--- config.mk ---
export PLATFORM = ihp-sg13g2
export DESIGN_NAME = matriz_determ3x3_seq_flat
export DESIGN_NICKNAME = d
export VERILOG_FILES = /design/src/rtl/matriz_determ3x3_seq_if.sv /design/src/rtl/matriz_determ3x3_seq.sv /design/src/flat_wrapper.sv
export SDC_FILE = /design/constraint.sdc
export NUM_CORES = 1
export LEC_CHECK = 0
export BUFFER_PORTS_ARGS = -buffer_cell sg13g2_buf_1
export CORE_UTILIZATION = 47
export CTS_CLUSTER_DIAMETER = 120
export DETAILED_ROUTE_END_ITERATION = 12
export PLACE_DENSITY = 0.93
export SYNTH_ARGS = -nofsm -noshare
export SYNTH_HDL_FRONTEND = slang
export SYNTH_SLANG_ARGS = --single-unit
--- constraint.sdc ---
create_clock -name clk -period 3.8 [get_ports clk]
set_input_delay 0.38 -clock clk [delete_from_list [all_inputs] [get_ports clk]]
set_output_delay 0.38 -clock clk [all_outputs]
set_load 0.005 [all_outputs]
--- src/rtl/matriz_determ3x3_seq_if.sv ---
// Bus between the 3x3 determinant sequencer, its requester and the external 2x2 determinant unit.
// Every 8-bit field is unsigned and wraps mod 256.
interface matriz_determ3x3_seq_if;
  logic         start;
  logic [199:0] matriz_A;
  logic [199:0] minor_out;
  logic [7:0]   det_2x2;
  logic [7:0]   det;
  logic         busy;
  logic         done;
  logic [2:0]   dbg_state;

  // Handshake between requester and sequencer:
  // - start is accepted only in IDLE or DONE, on the rising edge where it is seen high.
  // - busy is high while a minor is being processed.
  // - done is high for exactly one cycle.
  // - det is valid from that cycle and holds until the next done.
  // - det_2x2 must settle combinationally from minor_out within one cycle.
  modport slave  (input  start, matriz_A, det_2x2,
                  output minor_out, det, busy, done, dbg_state);
  modport master (output start, matriz_A, det_2x2,
                  input  minor_out, det, busy, done, dbg_state);
endinterface

--- src/rtl/matriz_determ3x3_seq.sv ---
// 3x3 determinant by cofactor expansion along row 0.
// Each of the three 2x2 minors is sent to an external 2x2 unit, one minor per cycle.
module matriz_determ3x3_seq (
  input  logic                       clk,
  input  logic                       rst_n,
  matriz_determ3x3_seq_if.slave      bus
);

  typedef enum logic [2:0] {
    IDLE   = 3'd0,
    MINOR0 = 3'd1,
    MINOR1 = 3'd2,
    MINOR2 = 3'd3,
    DONE   = 3'd4
  } state_t;

  state_t     state, state_nxt;
  logic [7:0] m_q [3][3];
  logic [7:0] acc, det_q;
  logic [7:0] prod, acc_nxt;
  logic [1:0] kcol, ca, cb;
  logic       take, active, sub;

  // Only the top-left 3x3 bytes of the input matrix are used.
  logic unused_bits;
  assign unused_bits = ^{bus.matriz_A[199:104], bus.matriz_A[79:64], bus.matriz_A[39:24]};

  always_comb begin
    state_nxt     = state;
    take          = 1'b0;
    active        = 1'b0;
    sub           = 1'b0;
    kcol          = 2'd0;
    ca            = 2'd1;
    cb            = 2'd2;
    bus.busy      = 1'b0;
    bus.done      = 1'b0;
    bus.minor_out = '0;
    case (state)
      IDLE: begin
        if (bus.start) begin
          take      = 1'b1;
          state_nxt = MINOR0;
        end
      end
      MINOR0: begin
        active    = 1'b1;
        kcol      = 2'd0;
        ca        = 2'd1;
        cb        = 2'd2;
        state_nxt = MINOR1;
      end
      MINOR1: begin
        active    = 1'b1;
        sub       = 1'b1;
        kcol      = 2'd1;
        ca        = 2'd0;
        cb        = 2'd2;
        state_nxt = MINOR2;
      end
      MINOR2: begin
        active    = 1'b1;
        kcol      = 2'd2;
        ca        = 2'd0;
        cb        = 2'd1;
        state_nxt = DONE;
      end
      DONE: begin
        bus.done = 1'b1;
        if (bus.start) begin
          take      = 1'b1;
          state_nxt = MINOR0;
        end else begin
          state_nxt = IDLE;
        end
      end
      default: state_nxt = IDLE;
    endcase
    if (active) begin
      bus.busy             = 1'b1;
      bus.minor_out[7:0]   = m_q[1][ca];
      bus.minor_out[15:8]  = m_q[1][cb];
      bus.minor_out[47:40] = m_q[2][ca];
      bus.minor_out[55:48] = m_q[2][cb];
    end
  end

  // The middle cofactor carries the negative sign; the product keeps only its low 8 bits.
  assign prod    = m_q[0][kcol] * bus.det_2x2;
  assign acc_nxt = sub ? (acc - prod) : (acc + prod);

  always_ff @(posedge clk or negedge rst_n) begin
    if (!rst_n) begin
      state <= IDLE;
      acc   <= '0;
      det_q <= '0;
      m_q   <= '{default: '0};
    end else begin
      state <= state_nxt;
      if (take) begin
        acc <= '0;
        for (int i = 0; i < 3; i++)
          for (int j = 0; j < 3; j++)
            m_q[i][j] <= bus.matriz_A[i*40 + j*8 +: 8];
      end else if (active) begin
        acc <= acc_nxt;
      end
      if (state == MINOR2)
        det_q <= acc_nxt;
    end
  end

  assign bus.det       = det_q;
  assign bus.dbg_state = state;

endmodule

--- src/flat_wrapper.sv ---
// flat-port wrapper written by rule: the top's interface ports become plain ports
module matriz_determ3x3_seq_flat 
  (clk, rst_n, bus_start, bus_matriz_A, bus_det_2x2, bus_minor_out, bus_det, bus_busy, bus_done, bus_dbg_state);
  matriz_determ3x3_seq_if bus_i ();
  input  logic clk;
  input  logic rst_n;
  input wire logic [$bits(bus_i.start)-1:0] bus_start;
  input wire logic [$bits(bus_i.matriz_A)-1:0] bus_matriz_A;
  input wire logic [$bits(bus_i.det_2x2)-1:0] bus_det_2x2;
  output wire logic [$bits(bus_i.minor_out)-1:0] bus_minor_out;
  output wire logic [$bits(bus_i.det)-1:0] bus_det;
  output wire logic [$bits(bus_i.busy)-1:0] bus_busy;
  output wire logic [$bits(bus_i.done)-1:0] bus_done;
  output wire logic [$bits(bus_i.dbg_state)-1:0] bus_dbg_state;
  assign bus_i.start = bus_start;
  assign bus_i.matriz_A = bus_matriz_A;
  assign bus_i.det_2x2 = bus_det_2x2;
  assign bus_minor_out = bus_i.minor_out;
  assign bus_det = bus_i.det;
  assign bus_busy = bus_i.busy;
  assign bus_done = bus_i.done;
  assign bus_dbg_state = bus_i.dbg_state;
  matriz_determ3x3_seq u_core (.clk(clk), .rst_n(rst_n), .bus(bus_i));
endmodule
==> metrics.csv, run 1 <==
metric,value,unit
status,finished with violations,
failed_checks,max-fanout violations,
worst-endpoint-arrival,3550,ps
timing.setup.tns,0,ps
timing.critical_path.cells,nor2b_2 > buf_2 > mux2_1 > buf_1 > buf_1 > and3_1 > a22oi_1 > o21ai_1 > xnor2_1 > mux2_2 > a221oi_1 > o21ai_1 > buf_2 > a21oi_2 > nand2_1 > nand4_1 > nand4_1 > xnor2_1 > o21ai_1,
synth_top_area_cell,sg13g2_dfrbpq_1,
num-nets-final,1211,
timing.clock.skew,5.77,ps
placementRows,42,
ys_dominant_reg_cell,sg13g2_dfrbpq_1,
drt_pass1_iterations,5,
routed_wl,26.3,mm
hpwl,22.2,mm
synthesis.yosys.warnings,1,
synth-seq-area-share,0.367,
worst-path-max-fanout,8,
finalCoreUtilization,0.546,
final_report_setup_violation_count,0,
post_synth_instance_area,12100,µm²
via_count,5572,
place_congestion,0.668,
routedWlPerCell,26.2,µm
final_critical_path_setup_slack,402,ps
synth.area.top_cells,"sg13g2_dfrbpq_1 37%, sg13g2_mux2_1 15%, sg13g2_buf_1 12%",
worst_setup_hold_path_clk_slew,30,ps
route.detailed.vias_per_inst,5.56,
postSynthRegisterBits,91,
timing.fmax,294,MHz
grt_antenna_before_repair,0,
place_ws,343,ps
cts_sinks,91,
maximum_number_of_pins_on_one_net_before_global_route_repair,17,
average_cell_area_after_synthesis,14.6,µm²
critical_path_cell_with_the_highest_stage_delay,sg13g2_a221oi_1,
grt_pass1_wl,40.2,mm
final_period_minus_worst_setup_slack,3400,ps
routed-wl-metal4,1.19,mm
finalCritPeriodShare,0.894,
cpMostUsedCell,sg13g2_o21ai_1,
worstSetupStartpointType,register,
cpPeakStageDelay,300,ps
route.metal3.wl,10.6,mm
postRouteAntennaNets,0,
slew-limit-headroom,0.871,
post_synth_inst_count,833,
critPathCaptureType,register,
max-cap-violations,0,
finalHoldViolCount,0,
die_area,38300,µm²
timing_worst_slew_pin_value,325,ps
drcViolationCount,0,
coreArea,25500,µm²
tapCellCount,0,
grt_pass1_vias,5736,
drt-initial-drc-count,386,
cts-hold-fix-buffers,0,
inserted_clock_buffers,17,
layout-area-overhead-vs-synth,14.5,%
finalMaxSlewViolations,0,
grt.overflow.total,0,
io_pins,424,
yosysTopAreaCellShare,0.367,
rsz0062_at_grt,no,
antenna-diode-count,0,
placement.io_buffers,127,
die_h,196,µm
hp-class,in -> reg,
global_route.usage.total,0.0895,
wl_metal2,14.5,mm
clock-root-buffer,sg13g2_buf_8,
floorplan.initialDensity,0.477,
cts-root-to-sink-buffers,2,
clk_latency,290,ps
required,3950,ps
die_x,196,µm
final_layout_size_suffix_gt1_frac,0.0279,
worst-setup-path-type,reg -> reg,
drv_fanout,1,
cts-htree-levels,4,
ys_types,35,
cts_tree,done,
## worst max-delay path, delay by kind of cell, from the launching register on
family | cells | cell delay [ps]
xor+xnor | 2 | 370
flops | 1 | 280
buf+inv | 4 | 620
simple gates | 5 | 750
mux | 2 | 360
compound gates | 6 | 860
## stage by stage
step / instance area (µm²) / cells / hold WS, ps
3_3_place_gp: 13100 / 979 / 273
5_1_grt: 13900 / 1003 / 249
4_1_cts: 13900 / 1001 / 250
6_report: 13900 / 1003 / 273
3_5_place_dp: 13100 / 979 / 276
2_1_floorplan: 13400 / 1000 / 270
## worst paths after layout
check	startpoint	endpoint	slack, ps	depth (start not counted)
setup reg to reg	u_core.bus.dbg_state[1]	u_core.acc[7]	400	19
hold / removal	bus_matriz_A[4]	u_core.m_q[68]	270	2
setup / recovery	u_core.bus.dbg_state[1]	u_core.acc[7]	400	19
max in group asynchronous	rst_n	u_core.m_q[47]	2450	5
hold reg to reg	u_core.bus.det[6]	u_core.bus.det[6]	280	2
min in group asynchronous	rst_n	u_core.bus.det[7]	390	1
## cells in the final DEF (no fill, tap or decap), drive strengths merged, types with 9 or more instances in the layout
cell type	count
a21o	11
a21oi	11
a221oi	16
a22oi	40
and2	20
buf	215
dfrbpq	91
inv	20
mux2	103
nand2	67
nand2b	9
nand3	12
nand4	17
nor2	59
o21ai	52
or2	10
tielo	168
xnor2	35
xor2	11
## logic make-up (layout without fill, tap and decap cells)
family | Yosys count | in the layout | share of synthesized area
mux | 103 | 103 | 0.154
buf+inv | 232 | 235 | 0.145
flops | 91 | 91 | 0.367
simple gates | 230 | 230 | 0.164
xor+xnor | 46 | 46 | 0.0550
compound gates | 130 | 130 | 0.114
other cells | 1 | 168 | 0.000598
## cell usage after synthesis (2+ instances only)
master / instances
sg13g2_a21o_1: 11
sg13g2_a21oi_1: 9
sg13g2_a21oi_2: 2
sg13g2_a221oi_1: 16
sg13g2_a22oi_1: 40
sg13g2_and2_1: 20
sg13g2_and3_1: 5
sg13g2_and4_1: 4
sg13g2_buf_1: 201
sg13g2_buf_2: 10
sg13g2_buf_4: 2
sg13g2_buf_8: 4
sg13g2_dfrbpq_1: 91
sg13g2_inv_1: 15
sg13g2_mux2_1: 101
sg13g2_mux2_2: 2
sg13g2_nand2_1: 66
sg13g2_nand2b_1: 9
sg13g2_nand3_1: 12
sg13g2_nand3b_1: 3
sg13g2_nand4_1: 17
sg13g2_nor2_1: 59
sg13g2_nor2b_1: 6
sg13g2_nor3_1: 6
sg13g2_nor3_2: 2
sg13g2_o21ai_1: 52
sg13g2_or2_1: 10
sg13g2_or3_1: 7
sg13g2_xnor2_1: 35
sg13g2_xor2_1: 11
## final cells by class
cell class / count / area (µm²)
fillers: 1376 / 11600
multi-input cells: 509 / 5920
flip-flops and latches: 91 / 4460
repair buffers: 198 / 1440
tie cells: 168 / 1220
clock buffers: 17 / 749
inverters: 15 / 81.6
clock inverters: 5 / 27.2
## sequential cells by signal, summed over array words and instances (netlist names)
signal and count:
u_core.bus.dbg_state 3, u_core.bus.det 8, u_core.m_q 72, u_core.acc 8
## what timing repair did
action,4_1_cts,5_1_grt
resized for setup,0,0
setup buffers,0,2
endpoints found under the setup margin,0,2
## layer usage
| metal | vias up | GRT usage | share of wire |
|---|---|---|---|
| Metal4 | 0 | 0.00649 | 0.045 |
| Metal1 | 2930 | - | - |
| Metal5 | - | 0 | 0 |
| Metal2 | 2473 | 0.238 | 0.55 |
| Metal3 | 169 | 0.128 | 0.40 |
Power of run 1 is left out: the tool's default activity adds up to more than one toggle a clock period on the data nets, which glitch-free logic cannot reach.
==> run 2, diff against run 1 <==
==> constraint.sdc (replaced) <==
create_clock -name clk -period 3.2 [get_ports clk]
set_input_delay 0.32 -clock clk [delete_from_list [all_inputs] [get_ports clk]]
set_output_delay 0.32 -clock clk [all_outputs]
set_load 0.005 [all_outputs]
==> metrics.csv, run 2 (synthesis results as in run 1) <==
metric,value,unit,change
status,finished with violations,,
failed_checks,max-fanout violations,,
floorplan.initialDensity,0.477,,unchanged
route.detailed.vias_per_inst,5.71,,+2.7%
grt.overflow.total,0,,unchanged
placement.io_buffers,127,,unchanged
final_period_minus_worst_setup_slack,2930,ps,-464 ps
drv_fanout,1,,unchanged
timing_worst_slew_pin_value,304,ps,-20.2 ps
drt-initial-drc-count,357,,-7.5%
clock-root-buffer,sg13g2_buf_8,,
routed-wl-metal4,1.75,mm,+47%
timing.setup.tns,0,ps,unchanged
wl_metal2,14.7,mm,+0.96%
final_report_setup_violation_count,0,,unchanged
max-cap-violations,0,,unchanged
grt_antenna_before_repair,0,,unchanged
cts-root-to-sink-buffers,2,,unchanged
worst-endpoint-arrival,3100,ps,-450 ps
grt_pass1_vias,5860,,+2.2%
regMostFlops,u_core.m_q,,
critical_path_cell_with_the_highest_stage_delay,sg13g2_mux2_1,,
drt_pass1_iterations,4,,-1
largest_register_ff_count,72,,unchanged
timing.critical_path.cells,nor2b_2 > buf_2 > mux2_1 > buf_1 > buf_1 > nand2_1 > a22oi_1 > o21ai_1 > xnor2_1 > mux2_2 > a221oi_1 > buf_1 > nor3_2 > a21oi_2 > o21ai_1 > nand4_1 > nand4_1 > xnor2_1 > buf_2 > o21ai_1,,
coreArea,25500,µm²,unchanged
hp-class,in -> reg,,
die_h,196,µm,unchanged
final_cell_mix,"203 x sg13g2_buf_1, 168 x sg13g2_tielo, 100 x sg13g2_mux2_1",,
place_congestion,0.668,,about the same
drcViolationCount,0,,unchanged
required,3360,ps,-590 ps
worst-setup-path-type,reg -> reg,,
antenna-diode-count,0,,unchanged
postRouteAntennaNets,0,,unchanged
routed_wl,27.1,mm,+3.1%
slew-limit-headroom,0.879,,+0.00807
worstSetupStartpointType,register,,
maximum_number_of_pins_on_one_net_before_global_route_repair,17,,unchanged
num-nets-final,1219,,+0.66%
finish.cell_count_without_fillers,1011,,+0.80%
via_count,5769,,+3.5%
placementRows,42,,unchanged
grt_pass1_wl,41.7,mm,+3.7%
cts_sinks,91,,unchanged
finalMaxSlewViolations,0,,unchanged
critPathCaptureType,register,,
cts_tree,done,,
cts-hold-fix-buffers,0,,unchanged
die_x,196,µm,unchanged
tapCellCount,0,,unchanged
timing.clock.skew,7.39,ps,+1.62 ps
layout_commonest_cell,sg13g2_buf_1,,
cpPeakStageDelay,220,ps,-80 ps
finalHoldViolCount,0,,unchanged
route.metal3.wl,10.7,mm,+0.98%
worst-path-max-fanout,7,,-1
die_area,38300,µm²,unchanged
layout-area-overhead-vs-synth,15.0,%,
global_route.usage.total,0.0938,,+0.00422
clk_latency,300,ps,about the same
final_layout_size_suffix_gt1_frac,0.0307,,+0.00275
cts-htree-levels,4,,unchanged
routedWlPerCell,26.8,µm,+2.3%
placed_cells,983,,+0.41%
finalCritPeriodShare,0.917,,+0.0228
inserted_clock_buffers,17,,unchanged
io_pins,424,,unchanged
worst_setup_hold_path_clk_slew,30,ps,about the same
timing.fmax,341,MHz,+16%
hpwl,22.9,mm,+3.0%
run 2: final timing paths:
path / start / end / slack [ps] / cells after the start
max in group asynchronous: rst_n / u_core.m_q[46] / 1990 / 5
min reg2reg: u_core.bus.det[7] / u_core.bus.det[7] / 280 / 2
min: bus_matriz_A[15] / u_core.m_q[63] / 210 / 2
max: u_core.bus.dbg_state[1] / u_core.acc[7] / 270 / 20
max reg2reg: u_core.bus.dbg_state[1] / u_core.acc[7] / 270 / 20
min in group asynchronous: rst_n / u_core.acc[5] / 320 / 1
run 2: what timing repair did:
item,CTS,global route
setup buffers,0,6
gates resized for setup,0,3
hold endpoints to repair,0,0
setup endpoints to repair,0,4
run 2: area by class of cell:
class | instances | area, µm²
fill | 1416 | 11500
multi-input combinational | 509 | 5920
sequential | 91 | 4460
timing repair buffer | 206 | 1500
tie | 168 | 1220
clock buffer | 17 | 749
inverter | 15 | 81.6
clock inverter | 5 | 27.2
run 2: worst max-delay path, delay by kind of cell (launching register included):
| kind | cells | cell delay (ps) |
|---|---|---|
| buf+inv | 5 | 640 |
| compound gates | 6 | 710 |
| simple gates | 5 | 520 |
| flops | 1 | 170 |
| xor+xnor | 2 | 300 |
| mux | 2 | 440 |
run 2: layer usage:
layer | vias up | part of all wire | GRT usage
Metal4 | 2 | 0.064 | 0.00961
Metal5 | - | 0.00029 | 0
Metal2 | 2616 | 0.54 | 0.249
Metal3 | 199 | 0.40 | 0.131
Metal1 | 2952 | - | -
run 2: through the flow:
stage | util | hold WS [ps] | cell area [µm²] | setup slack [ps]
2_1_floorplan | - | 270 | 13400 | 413
3_3_place_gp | 0.516 | 271 | 13100 | 245
3_5_place_dp | 0.516 | 276 | 13100 | 149
4_1_cts | 0.546 | 191 | 13900 | 136
5_1_grt | 0.549 | 173 | 14000 | -7.46
6_report | 0.549 | 209 | 14000 | 266
Power of run 2 is left out for the same reason.
==> run 3, diff against run 2 <==
--- a/config.mk
+++ b/config.mk
@@ -6,10 +6,11 @@
 export NUM_CORES = 1
 export LEC_CHECK = 0
 export BUFFER_PORTS_ARGS = -buffer_cell sg13g2_buf_1
-export CORE_UTILIZATION = 47
+export CORE_UTILIZATION = 27
 export CTS_CLUSTER_DIAMETER = 120
 export DETAILED_ROUTE_END_ITERATION = 12
-export PLACE_DENSITY = 0.93
+export GPL_TIMING_DRIVEN = 0
+export PLACE_DENSITY = 0.63
 export SYNTH_ARGS = -nofsm -noshare
 export SYNTH_HDL_FRONTEND = slang
 export SYNTH_SLANG_ARGS = --single-unit
==> metrics.csv, run 3 (synthesis results as in run 1) <==
metric,value,unit,change
routed_wl,32.4,mm,+19%
rr_startpoint,u_core.bus.dbg_state[1],,
layout_commonest_cell,sg13g2_buf_1,,
maximum_number_of_pins_on_one_net_before_global_route_repair,17,,unchanged
timing.critical_path.cells,buf_8 > buf_8 > nor2b_2 > buf_8 > mux2_2 > buf_2 > buf_4 > buf_4 > buf_8 > nand4_1 > buf_1 > nand2_1 > a21oi_1 > nand3b_1 > nand4_1 > xor2_1 > or3_1 > and2_2 > a221oi_1 > nand4_1 > nand4_1 > xnor2_1 > buf_2 > o21ai_1,,
routedWlPerCell,26.4,µm,-1.7%
grt_pass1_vias,6398,,+9.2%
timing.clock.skew,12.1,ps,+4.69 ps
timing.fmax,329,MHz,-3.4%
critical_path_cell_with_the_highest_stage_delay,sg13g2_or3_1,,
io_pins,424,,unchanged
coreArea,44000,µm²,+73%
clock-root-buffer,sg13g2_buf_8,,
cts-root-to-sink-buffers,2,,unchanged
worst-path-max-fanout,8,,+1
hold_path_startpoint,bus_matriz_A[14],,
grt_antenna_before_repair,0,,unchanged
final_period_minus_worst_setup_slack,3040,ps,+104 ps
worstSetupStartpointType,register,,
drt_pass1_iterations,4,,unchanged
num-fill-cells,2886,,+100%
grt_pass1_wl,47.5,mm,+14%
num-nets-final,1436,,+18%
final_critical_path_setup_slack,161,ps,-104 ps
drcViolationCount,0,,unchanged
regMostFlops,u_core.m_q,,
hp-class,in -> reg,,
postRouteAntennaNets,0,,unchanged
placementRows,55,,+31%
antenna-diode-count,0,,unchanged
worst-endpoint-arrival,3210,ps,+110 ps
die_h,247,µm,+26%
via_count,6459,,+12%
floorplan.initialDensity,0.276,,-0.201
finalCoreUtilization,0.358,,-0.190
failed_checks,max-fanout violations,,
clk_latency,300,ps,about the same
route.detailed.vias_per_inst,5.26,,-7.8%
place_ws,-419,ps,-568 ps
finalCritPeriodShare,0.950,,+0.0326
slew-limit-headroom,0.871,,-0.00768
tapCellCount,0,,unchanged
die_area,61000,µm²,+59%
status,finished with violations,,
global_route.usage.total,0.0682,,-0.0256
cpPeakStageDelay,200,ps,-20 ps
route.metal3.wl,13.3,mm,+24%
cts-htree-levels,4,,unchanged
timing_worst_slew_pin_value,324,ps,+19.3 ps
worst_setup_hold_path_clk_slew,30,ps,about the same
hpwl,27.5,mm,+20%
layout-area-overhead-vs-synth,29.9,%,
final_report_setup_violation_count,0,,unchanged
routed-wl-metal4,1.16,mm,-34%
final_layout_size_suffix_gt1_frac,0.0546,,+0.0239
whs,204,ps,-5.22 ps
drv_fanout,1,,unchanged
critPathCaptureType,register,,
worst-setup-path-type,reg -> reg,,
drt-initial-drc-count,288,,-19%
crit_start,u_core.bus.dbg_state[1],,
cts_sinks,91,,unchanged
finalHoldViolCount,0,,unchanged
placement.io_buffers,125,,-1.6%
finalMaxSlewViolations,0,,unchanged
wl_metal2,18.0,mm,+23%
max-cap-violations,0,,unchanged
cts_tree,done,,
grt.overflow.total,0,,unchanged
required,3370,ps,about the same
largest_register_ff_count,72,,unchanged
die_x,247,µm,+26%
final_cell_mix,"391 x sg13g2_buf_1, 168 x sg13g2_tielo, 99 x sg13g2_mux2_1",,
inserted_clock_buffers,17,,unchanged
place_congestion,0.534,,-20%
-- run 3: cell types whose count changed in the layout (fill, tap and decap cells not counted), sizes merged --
cell  before  now
buf      223  440
-- run 3: through the flow --
stage               instance area [µm²]  std cells  TNS, ps
floorplan                         13400       1000        0
global placement                  14300       1125    -59.8
detailed placement                14700       1179    -1900
CTS                               15500       1209        0
global route                      15800       1228    -12.3
finish                            15800       1228        0
-- run 3: final timing paths --
path	to	slack, ps	cells after the start
max reg2reg	u_core.acc[7]	160	24
min reg2reg	u_core.bus.det[6]	280	2
min	u_core.m_q[62]	200	2
max in group asynchronous	u_core.m_q[61]	1950	5
min in group asynchronous	u_core.bus.det[7]	260	1
max	u_core.acc[7]	160	24
-- run 3: layout make-up --
| class | instances | area, µm² | area share |
|---|---|---|---|
| buffer | 217 | 1690 | 0.107 |
| clock buffer | 17 | 749 | 0.0475 |
| clock inverter | 5 | 27.2 | 0.00173 |
| inverter | 15 | 81.6 | 0.00518 |
| multi-input combinational | 509 | 5950 | 0.377 |
| sequential | 91 | 4460 | 0.283 |
| tie | 168 | 1220 | 0.0773 |
| timing repair buffer | 206 | 1590 | 0.101 |
-- run 3: timing repair --
action	4_1_cts	5_1_grt
hold buffers	0	0
gates cloned	0	0
pin swaps	11	37
endpoints found under the hold margin	0	0
endpoints found under the setup margin	6	6
gates resized for setup	8	24
setup buffers	8	19
-- run 3: per-layer routing --
layer	up-vias	part of all wire	global-route usage
Metal5	-	0	0
Metal4	0	0.036	0.00121
Metal3	162	0.41	0.101
Metal2	2908	0.55	0.179
Metal1	3389	-	-
-- run 3: critical path: cells and delay by family (launching register included) --
family                    cells  cell delay (ps)
buffers and inverters         9              890
muxes                         1              120
and+or+nand+nor               9             1090
DFF                           1              190
xor gates and xnor gates      2              260
AOI/OAI and AO/OA             3              350
Power of run 3 is left out for the same reason.
